### config.mk
export PLATFORM = ihp-sg13g2
export DESIGN_NAME = hazard_stall_control
export DESIGN_NICKNAME = d
export VERILOG_FILES = /design/src/rtl/hazard_stall_control.sv
export SDC_FILE = /design/constraint.sdc
export NUM_CORES = 1
export LEC_CHECK = 0
export BUFFER_PORTS_ARGS = -buffer_cell sg13g2_buf_2
export CORE_AREA = 24 24 87 90
export CTS_CLUSTER_SIZE = 4
export DETAILED_ROUTE_END_ITERATION = 8
export DIE_AREA = 0 0 111 114
export PLACE_DENSITY = 0.81
export SETUP_SLACK_MARGIN = 0.4
export SLEW_MARGIN = 10
export SYNTH_ARGS = -nofsm -noshare
export SYNTH_HDL_FRONTEND = slang
export SYNTH_SLANG_ARGS = --single-unit
### constraint.sdc
create_clock -name clk -period 2.71 [get_ports clk]
set_input_delay 0.1355 -clock clk [delete_from_list [all_inputs] [get_ports clk]]
set_output_delay 0.1355 -clock clk [all_outputs]
set_load 0.02 [all_outputs]
### src/rtl/hazard_stall_control.sv
// Stall/flush controller for the LC-3b five-stage pipeline.
// Produces the per-stage register enables and bubble/flush selects that
// keep the pipeline consistent across load-use hazards, instruction and data
// memory waits and taken branches. It also counts the cycles in which the
// PC does not advance.
module hazard_stall_control #(
  parameter int CNT_W = 16
) (
  input  logic             clk,
  input  logic             reset,
  input  logic             id_valid,
  input  logic [2:0]       id_sr1,
  input  logic [2:0]       id_sr2,
  input  logic             id_sr1_used,
  input  logic             id_sr2_used,
  input  logic             ex_valid,
  input  logic             ex_is_load,
  input  logic [2:0]       ex_dest,
  input  logic             imem_wait,
  input  logic             imem_resp,
  input  logic             mem_access,
  input  logic             dmem_resp,
  input  logic             br_taken,
  output logic             pc_load,
  output logic             if_id_load,
  output logic             id_ex_load,
  output logic             ex_mem_load,
  output logic             mem_wb_load,
  output logic             if_id_flush,
  output logic             id_ex_bubble,
  output logic             ex_mem_bubble,
  output logic             mem_wb_bubble,
  output logic             target_latch,
  output logic             pc_redirect,
  output logic [CNT_W-1:0] stall_cycles
);

  typedef enum logic [1:0] {
    RUN   = 2'd0,
    DWAIT = 2'd1,
    IWAIT = 2'd2,
    REDIR = 2'd3
  } state_t;

  localparam logic [CNT_W-1:0] CNT_ONE = {{(CNT_W-1){1'b0}}, 1'b1};
  localparam logic [CNT_W-1:0] CNT_MAX = {CNT_W{1'b1}};

  state_t state_reg;
  state_t state_next;

  logic dstall;
  logic istall;
  logic lu;
  logic sr1_hit;
  logic sr2_hit;

  assign dstall  = mem_access & ~dmem_resp;
  assign istall  = imem_wait & ~imem_resp;
  assign sr1_hit = id_sr1_used & (id_sr1 == ex_dest);
  assign sr2_hit = id_sr2_used & (id_sr2 == ex_dest);
  assign lu      = id_valid & ex_valid & ex_is_load & (sr1_hit | sr2_hit);

  // State register; reset drops any pending redirect immediately.
  always_ff @(posedge clk or posedge reset) begin
    if (reset) begin
      state_reg <= RUN;
    end else begin
      state_reg <= state_next;
    end
  end

  // Next-state selection. A data stall freezes everything, including a
  // pending redirect, so REDIR survives a data wait.
  always_comb begin
    state_next = state_reg;
    if (state_reg == REDIR) begin
      if (dstall) begin
        state_next = REDIR;
      end else if (imem_resp) begin
        state_next = RUN;
      end else begin
        state_next = REDIR;
      end
    end else if (dstall) begin
      state_next = DWAIT;
    end else if (br_taken && !istall) begin
      state_next = RUN;
    end else if (br_taken) begin
      state_next = REDIR;
    end else if (istall) begin
      state_next = IWAIT;
    end else begin
      state_next = RUN;
    end
  end

  // Output decode: priority chain over reset, data stall, redirect,
  // branch, load-use and fetch wait. DWAIT/IWAIT decode like RUN so the
  // response cycle advances the whole pipeline.
  always_comb begin
    pc_load       = 1'b1;
    if_id_load    = 1'b1;
    id_ex_load    = 1'b1;
    ex_mem_load   = 1'b1;
    mem_wb_load   = 1'b1;
    if_id_flush   = 1'b0;
    id_ex_bubble  = 1'b0;
    ex_mem_bubble = 1'b0;
    mem_wb_bubble = 1'b0;
    target_latch  = 1'b0;
    pc_redirect   = 1'b0;
    if (reset) begin
      pc_load       = 1'b0;
      if_id_load    = 1'b0;
      id_ex_load    = 1'b0;
      ex_mem_load   = 1'b0;
      mem_wb_load   = 1'b0;
      if_id_flush   = 1'b1;
      id_ex_bubble  = 1'b1;
      ex_mem_bubble = 1'b1;
      mem_wb_bubble = 1'b1;
    end else if (dstall) begin
      pc_load       = 1'b0;
      if_id_load    = 1'b0;
      id_ex_load    = 1'b0;
      ex_mem_load   = 1'b0;
      mem_wb_load   = 1'b0;
      mem_wb_bubble = 1'b1;
    end else if (state_reg == REDIR) begin
      // IF/ID still holds a wrong-path instruction, so ID/EX keeps
      // receiving bubbles until the redirected fetch is under way.
      id_ex_bubble = 1'b1;
      if (imem_resp) begin
        pc_redirect = 1'b1;
        if_id_flush = 1'b1;
      end else begin
        pc_load    = 1'b0;
        if_id_load = 1'b0;
      end
    end else if (br_taken && !istall) begin
      if_id_flush   = 1'b1;
      id_ex_bubble  = 1'b1;
      ex_mem_bubble = 1'b1;
    end else if (br_taken) begin
      target_latch  = 1'b1;
      id_ex_bubble  = 1'b1;
      ex_mem_bubble = 1'b1;
      pc_load       = 1'b0;
      if_id_load    = 1'b0;
    end else if (lu || istall) begin
      pc_load      = 1'b0;
      if_id_load   = 1'b0;
      id_ex_bubble = 1'b1;
    end
  end

  // Saturating count of cycles in which the PC is held.
  always_ff @(posedge clk or posedge reset) begin
    if (reset) begin
      stall_cycles <= '0;
    end else if (!pc_load && (stall_cycles != CNT_MAX)) begin
      stall_cycles <= stall_cycles + CNT_ONE;
    end
  end

endmodule

== Yosys cells after proc, flatten, opt, wreduce, memory -nomap -nowiden ==
Index checks and enable logic that the tools add are counted.
Storage, ports and cells
  bits in writable memories: 0
  bits of input ports: 21
  bits in registers: 18
  logic and storage cells: 62
  ROM bits: 0
  memories: 0
  bits in latches: 0
Operators by class
  $add $sub $neg: 1
  divide/modulo/power cells: 0
  equality and inequality tests: 4
  mux-type cells: 40
  reductions and logical operators: 5
  multipliers: 0
  shift-type cells: 0
  $lt $le $gt $ge: 0
  bitwise operators: 10
Operators by type and width (count)
  $mux 1: 33
  $add 16x1->16 const B: 1
  $ne 16x16->1 const B: 1
  $mux 2: 7
  $and 1x1->1: 7
  $eq 3x3->1: 2
  $eq 2x2->1 const B: 1
  $logic_and 1x1->1: 2
  $logic_not 1->1: 2
  $not 1->1: 2
  $logic_or 1x1->1: 1
  $or 1x1->1: 1

== Depth between registers and ports, before layout ==
Gate-level depths: netlist of run 1.
  word-level depth: 13
  mapped depth: 6
  gate-level depth less buffers: 5

== Worst setup path after synthesis of run 1 ==
Ideal clock, no wire load.
  path kind: input-to-output
  start point: input reset
  end point: output id_ex_load
  slack: 1.500 ns
  required time: 2.575 ns
  stages on the path: 4
  arrival time: 1.075 ns
  buffers on the path: 1
  path through: inv_1 > nand2_1 > inv_1 > buf_1
On the way
  longest elaborated chain between the ends: 1
RTL lines
  from (decl): line 10  | input logic reset,
  $mux 1
  to (decl): line 26  | output logic id_ex_load,
Every way passes these cells.

== Final worst setup path of run 1 ==
  start point: register stall_cycles[0]
  end point: register stall_cycles[4]
On the way
  longest elaborated chain between the ends: 2
  elaborated cells between the ends (all ways): 3
  classes of those cells: add/sub (1); eq/ne (1); reduce/logical (1)
RTL lines
  from (decl): line 35  | output logic [CNT_W-1:0] stall_cycles
  from (signal assigned): line 162  | stall_cycles <= stall_cycles + CNT_ONE;
  branches (longest 2 deep; another with $add 16x1->16)
Several ways; the timed one is not identified.
A chain may end at the register's enable or synchronous reset.

==> impl_metrics.csv, run 1 <==
group,metric,value,unit
run_status,status,"completed",
synthesis,yosys.area.top_type,"dfrbpq_1",
timing,drv_fanout,0,
worst_setup_path,worst_ep_required_time,2.77,ns
detailed_routing,dr_wl_metal3,1731,µm
floorplan,chipHeight,114,µm
synthesis,ys_ff_latch,18,
final_layout,final_core_util,0.6460,
timing,timing.fmax,698.4,MHz
final_layout,drive_gt1_frac,0.3179,
detailed_routing,wire_per_inst,28.11,µm
timing,period_share,0.5283,
timing,timing.final.crit_period,1.432,ns
detailed_routing,dr.pass1.iters,4,
floorplan,coreArea,3803,µm²
detailed_routing,drc,0,
synthesis,synth_area_leaders,"dfrbpq_1 (44%), xnor2_1 (9.4%), a221oi_1 (5.8%), nand2_1 (5.1%), xor2_1 (4.3%)",
cts,path_clk_slew,0.06,ns
detailed_routing,metal2Wirelength,2874,µm
placed_design,hpwl,3979,µm
global_routing,grt_pass1_wl,7452,µm
final_layout,n_antenna_cell,0,
timing,finalSetupViolations,0,
detailed_routing,viasPerCell,6.225,
cts,clock-sinks,18,
worst_setup_path,arrival,1.49,ns
synthesis,postSynthAreaPerCell,16.43,µm²
timing,fin_tns_setup,0,ns
floorplan,initial_utilization,0.5272,
worst_setup_path,slowest_delay,0.28,ns
timing,whs,0.1056,ns
synthesis,syn_area,2005,µm²
cts,clk_latency,0.19,ns
detailed_routing,detail-route-antenna-nets,0,
power,power_density,333.5,nW/µm²
cts,post_cts_resized,0,
final_layout,syn2layout_area_growth,22.53,%
cts,cts_max_level,2,
synthesis,synth_nets,143,
synthesis,synth_top_area_share,0.4398,
worst_setup_path,critical_path.max_fanout,8,
synthesis,yosysUniqueCellTypes,25,
worst_setup_path,critPathTopFamily,"compound AO/OA/AOI/OAI gates",
worst_setup_path,crit_chain,"nand4_1, nor2_2, a221oi_1, o21ai_1, xnor2_1",
global_routing,antenna_found_initial,0,
detailed_routing,drtIter0Drc,87,
worst_setup_path,path_buf_inv,0,
cts,cts_root_buf,"buf_2",
detailed_routing,vias,1077,
final_layout,largest_reg_flops,16,
floorplan,fp.dieW,111,µm
detailed_routing,wirelength,4863,µm
placed_design,numPortBuffers,47,
worst_setup_path,worst_path_max_delay_cell,"a221oi_1",
global_routing,grt_max_degree,9,
cts,hold_buffers,0,
cts,ctsLongestPathBuffers,2,
global_routing,grt_overflow,0,
cts,cts_made_buffers,5,
worst_setup_path,start_kind,"flop",
detailed_routing,wl_metal4,253,µm
synthesis,ys_seq_area_frac,0.4398,
final_layout,fin_nets,194,
run,maxCapViolCount,0,
final_layout,layout_commonest_cell,"buf_2",
power,p_leak,0.09568,µW
cts,cts_setup_buffers,0,
power,ir_drop,2.922,mV
synthesis,syn_inst,122,
final_layout,layout_common_cells,"buf_2 (52), dfrbpq_1 (18), nand2_1 (14), xnor2_1 (13)",
placed_design,gp_congestion,0.5180,
floorplan,die_area,12650,µm²
worst_setup_path,criticalPathCategory,"flop to flop",
timing,worst_slew_pin_slew,0.5546,ns
floorplan,ios,48,
floorplan,taps,0,
timing,fin_skew,0.01228,ns
timing,drv_slew,0,
power,p_total,819.3,µW
timing,hold_viol,0,
hold_path,min-delay-path-class,"input port to flop",
synthesis,yosys_warnings,1,
global_routing,first_global_vias,1046,
cts,cts_tree,"done",
timing,timing.final.ws_setup,1.278,ns
global_routing,grt_usage,0.05456,
floorplan,placementRows,16,
timing,rsz0062_at_grt,"no",
worst_setup_path,worstSetupEndpointType,"flop",
timing,slew_headroom,0.7788,
synthesis,ys.flop_type,"dfrbpq_1",
placed_design,place_ws,1.307,ns
[through the flow]
step	cells	instance area, µm²
floorplan	122	2005
global placement	166	2400
detailed placement	166	2400
CTS	173	2457
global route	173	2457
finish	173	2457
[synthesized netlist by cell type, types with 3 or more instances]
library cell,instances
a21o_1,3
a21oi_1,4
a221oi_1,8
and2_1,9
and4_1,3
buf_1,4
dfrbpq_1,18
inv_1,5
nand2_1,14
nand3_1,4
nand4_1,6
o21ai_1,9
xnor2_1,13
xor2_1,6
[per-layer routing]
layer / global-route usage / vias up / share of wire
Metal5: 0 / - / 0.00062
Metal4: 0.001543 / 2 / 0.052
Metal2: 0.1627 / 483 / 0.59
Metal3: 0.06763 / 46 / 0.36
Metal1: - / 546 / -
[kinds of logic (layout without fill, tap and decap cells)]
kind of cell,after synthesis,in the layout,synth area share
buf+inv,11,62,0.03982
flops,18,18,0.4398
compound gates,27,27,0.1538
xor+xnor,19,19,0.1376
mux,2,2,0.01810
simple gates,45,45,0.2109
[power breakdown]
part	switching (µW)	internal [µW]	total (µW)
sequential	58.1	452	511
clock	59.2	38.9	98.1
combinational	115	95.6	211
[path summary, 6_finish.rpt]
check                              endpoint  slack [ns]  cells past startpoint             start
setup / recovery            stall_cycles[4]        1.28                      5   stall_cycles[0]
hold / removal                 state_reg[1]        0.11                      2         imem_resp
setup reg to reg            stall_cycles[4]        1.28                      5   stall_cycles[0]
hold reg to reg            stall_cycles[11]        0.31                      1  stall_cycles[11]
max in group asynchronous   stall_cycles[6]        2.12                      3             reset
min in group asynchronous      state_reg[0]        0.27                      2             reset
[cell type report]
type	count	area, µm²
fillers	205	1346
multi-input cells	93	1043
flip-flops and latches	18	881.8
repair buffers	50	448.2
clock buffers	5	45.36
inverters	5	27.22
clock inverters	2	10.89
Note: power is estimated with default switching activity, not from simulation.
==> run 2, diff against run 1 <==
- CORE_AREA: 24 24 87 90 -> not set
- CORE_MARGIN: not set -> 24
- CORE_UTILIZATION: not set -> 45
- DIE_AREA: 0 0 111 114 -> not set
- PLACE_DENSITY: 0.81 -> 0.75
- clock period: 2.71 -> 1.23 ns (I/O delays scaled with it)
==> run 2 against run 1 <==
Net effect:
- worst setup slack worse by 1.2 ns
- largest power group unchanged
- cell count is 24% higher
- highest routed layer is now Metal4
- sequential power is 110% higher
- largest cell class unchanged
- sequential share of layout area is 5.3 points lower
- register-to-register slack worse by 1.2 ns
- maximum frequency is 19% higher
==> impl_metrics.csv, run 2 (synthesized netlist as in run 1, its figures left out) <==
group,metric,value,unit
run_status,status,"completed",
final_layout,layout_common_cells,"buf_2 (55), buf_1 (35), xnor2_1 (13), dfrbpq_2 (12), nand2_1 (10)",
placed_design,gp_congestion,0.5076,
floorplan,die_area,13170,µm²
timing,rsz0062_at_grt,"yes",
hold_path,min-delay-path-class,"input port to flop",
worst_setup_path,critical_path.most_common_cell,"buf_1",
placed_design,placed_area,2502,µm²
final_layout,fin_nets,235,
floorplan,ios,48,
power,power_density,670.8,nW/µm²
timing,drv_fanout,0,
global_routing,busiest_layer,"Metal2",
power,ir_drop,7.407,mV
worst_setup_path,r2r_slack,0.03,ns
final_layout,syn2layout_area_growth,47.15,%
worst_setup_path,criticalPathCategory,"flop to flop",
worst_setup_path,crit_chain,"nand4_1, buf_1, nor3_2, buf_1, nand2_1, a221oi_1, xor2_1",
detailed_routing,wire_per_inst,26.22,µm
final_layout,fin_cells,215,
final_layout,layout_commonest_cell,"buf_2",
floorplan,chipHeight,114.8,µm
detailed_routing,drtIter0Drc,73,
cts,clock-sinks,18,
hold_path,hold_path_startpoint,"imem_resp",
worst_setup_path,r2r-start,"stall_cycles[0]",
worst_setup_path,regToRegEndpoint,"stall_cycles[10]",
timing,finalSetupViolations,0,
detailed_routing,viasPerCell,5.679,
detailed_routing,detail-route-antenna-nets,0,
detailed_routing,drc,0,
timing,worst_slew_pin_slew,0.2404,ns
timing,drv_slew,0,
worst_setup_path,reg2reg_depth,7,
floorplan,placementRows,17,
floorplan,initial_utilization,0.4676,
detailed_routing,vias,1221,
final_layout,largest_reg_flops,16,
detailed_routing,wirelength,5637,µm
global_routing,first_global_vias,1222,
cts,ctsLongestPathBuffers,2,
global_routing,grt_max_degree,9,
cts,clk_latency,0.20,ns
detailed_routing,dr.pass1.iters,4,
worst_setup_path,worst_ep_required_time,1.30,ns
timing,fin_skew,0.01420,ns
cts,cts_made_buffers,5,
timing,hold_viol,0,
cts,path_clk_slew,0.07,ns
placed_design,place_inst,175,
placed_design,numPortBuffers,47,
worst_setup_path,worst_path_max_delay_cell,"dfrbpq_2",
global_routing,grtUsagemetal4,0,
global_routing,grt_util_metal3,0.07573,
power,p_total,1979,µW
worst_setup_path,start_kind,"flop",
timing,fin_tns_setup,0,ns
run,maxCapViolCount,0,
cts,cts_root_buf,"buf_2",
worst_setup_path,critical_path.max_fanout,5,
final_layout,n_antenna_cell,0,
global_routing,grt_usage,0.05960,
cts,cts_max_level,2,
global_routing,grt_use_metal2,0.1754,
worst_setup_path,slowest_delay,0.20,ns
global_routing,antenna_found_initial,0,
power,p_leak,0.1028,µW
floorplan,fp.dieW,114.8,µm
floorplan,coreArea,4287,µm²
cts,cts_tree,"done",
worst_setup_path,arrival,1.27,ns
final_layout,stdcell_area,2950,µm²
floorplan,taps,0,
timing,timing.final.crit_period,1.201,ns
hold_path,min_path_cells,2,
final_layout,drive_gt1_frac,0.4186,
hold_path,min_to,"state_reg[1]",
placed_design,hpwl,4171,µm
timing,timing.fmax,832.5,MHz
global_routing,grt_pass1_wl,8388,µm
timing,period_share,0.9766,
global_routing,grt_overflow,0,
worst_setup_path,worstSetupEndpointType,"flop",
timing,slew_headroom,0.9041,
run 2: changes by cell type in the layout (fill, tap and decap cells not counted), moves of 3 or more:
| cell | previous run | this run |
|---|---|---|
| buf_1 | 3 | 35 |
| dfrbpq_1 | 18 | 6 |
| dfrbpq_2 | 0 | 12 |
| buf_8 | 0 | 6 |
| nand2_1 | 14 | 10 |
| nand2_2 | 0 | 4 |
| a21oi_1 | 4 | 1 |
| a21oi_2 | 1 | 4 |
| and2_1 | 9 | 6 |
| and2_2 | 0 | 3 |
| buf_2 | 52 | 55 |
run 2: area by class of cell:
| type | count | area, µm² |
|---|---|---|
| Clock buffer | 6 | 52.62 |
| Clock inverter | 2 | 10.89 |
| Fill cell | 223 | 1337 |
| Inverter | 5 | 29.03 |
| Multi-Input combinational cell | 93 | 1096 |
| Sequential cell | 18 | 903.6 |
| Timing Repair Buffer | 91 | 858.2 |
run 2: power breakdown:
group          internal, µW  switching (µW)  total [µW]
Clock                  94.8             138         233
Combinational           291             374         665
Sequential             1020            59.6        1080
Total                  1410             571        1980
run 2: metal layers:
layer	wire [µm]	part of all wire
Metal2	3370	0.60
Metal3	2097	0.37
Metal4	169	0.030
Metal5	0	0
run 2: how the worst max path moves through the flow:
stage / cells past startpoint / endpoint / startpoint / slack, ns
4_1_cts: 6 / stall_cycles[3] / stall_cycles[0] / 0.08
3_5_place_dp: 6 / stall_cycles[3] / stall_cycles[6] / 0.03
2_1_floorplan: 6 / stall_cycles[9] / stall_cycles[1] / 0.17
5_1_grt: 7 / stall_cycles[10] / stall_cycles[3] / -0.05
6_report: 7 / stall_cycles[10] / stall_cycles[0] / 0.03
3_3_place_gp: 5 / stall_cycles[7] / state_reg[1] / 0.09
run 2: metrics by stage:
| stage | hold WS [ns] | util | worst slack (ns) |
|---|---|---|---|
| CTS | 0.004224 | 0.6614 | 0.08009 |
| global route | 0.01457 | 0.6881 | -0.04865 |
| global placement | 0.2224 | 0.5836 | 0.09013 |
| finish | 0.02202 | 0.6881 | 0.02873 |
| floorplan | 0.1403 | - | 0.1670 |
| detailed placement | 0.2216 | 0.5836 | 0.02668 |
run 2: what timing repair did:
action                                  4_1_cts  5_1_grt
resized for setup                            17        7
setup buffers                                25        6
endpoints found under the setup margin       23       23
hold buffers                                  0        1
gates cloned                                  0        0
pin swaps                                    23        7
endpoints found under the hold margin         0        1
run 2: worst max-delay path, delay by kind of cell (launching register included):
kind	cells	cell delay [ns]
AOI/OAI and AO/OA	1	0.12
buffers and inverters	2	0.23
xor gates and xnor gates	1	0.13
DFF	1	0.20
and+or+nand+nor	3	0.39
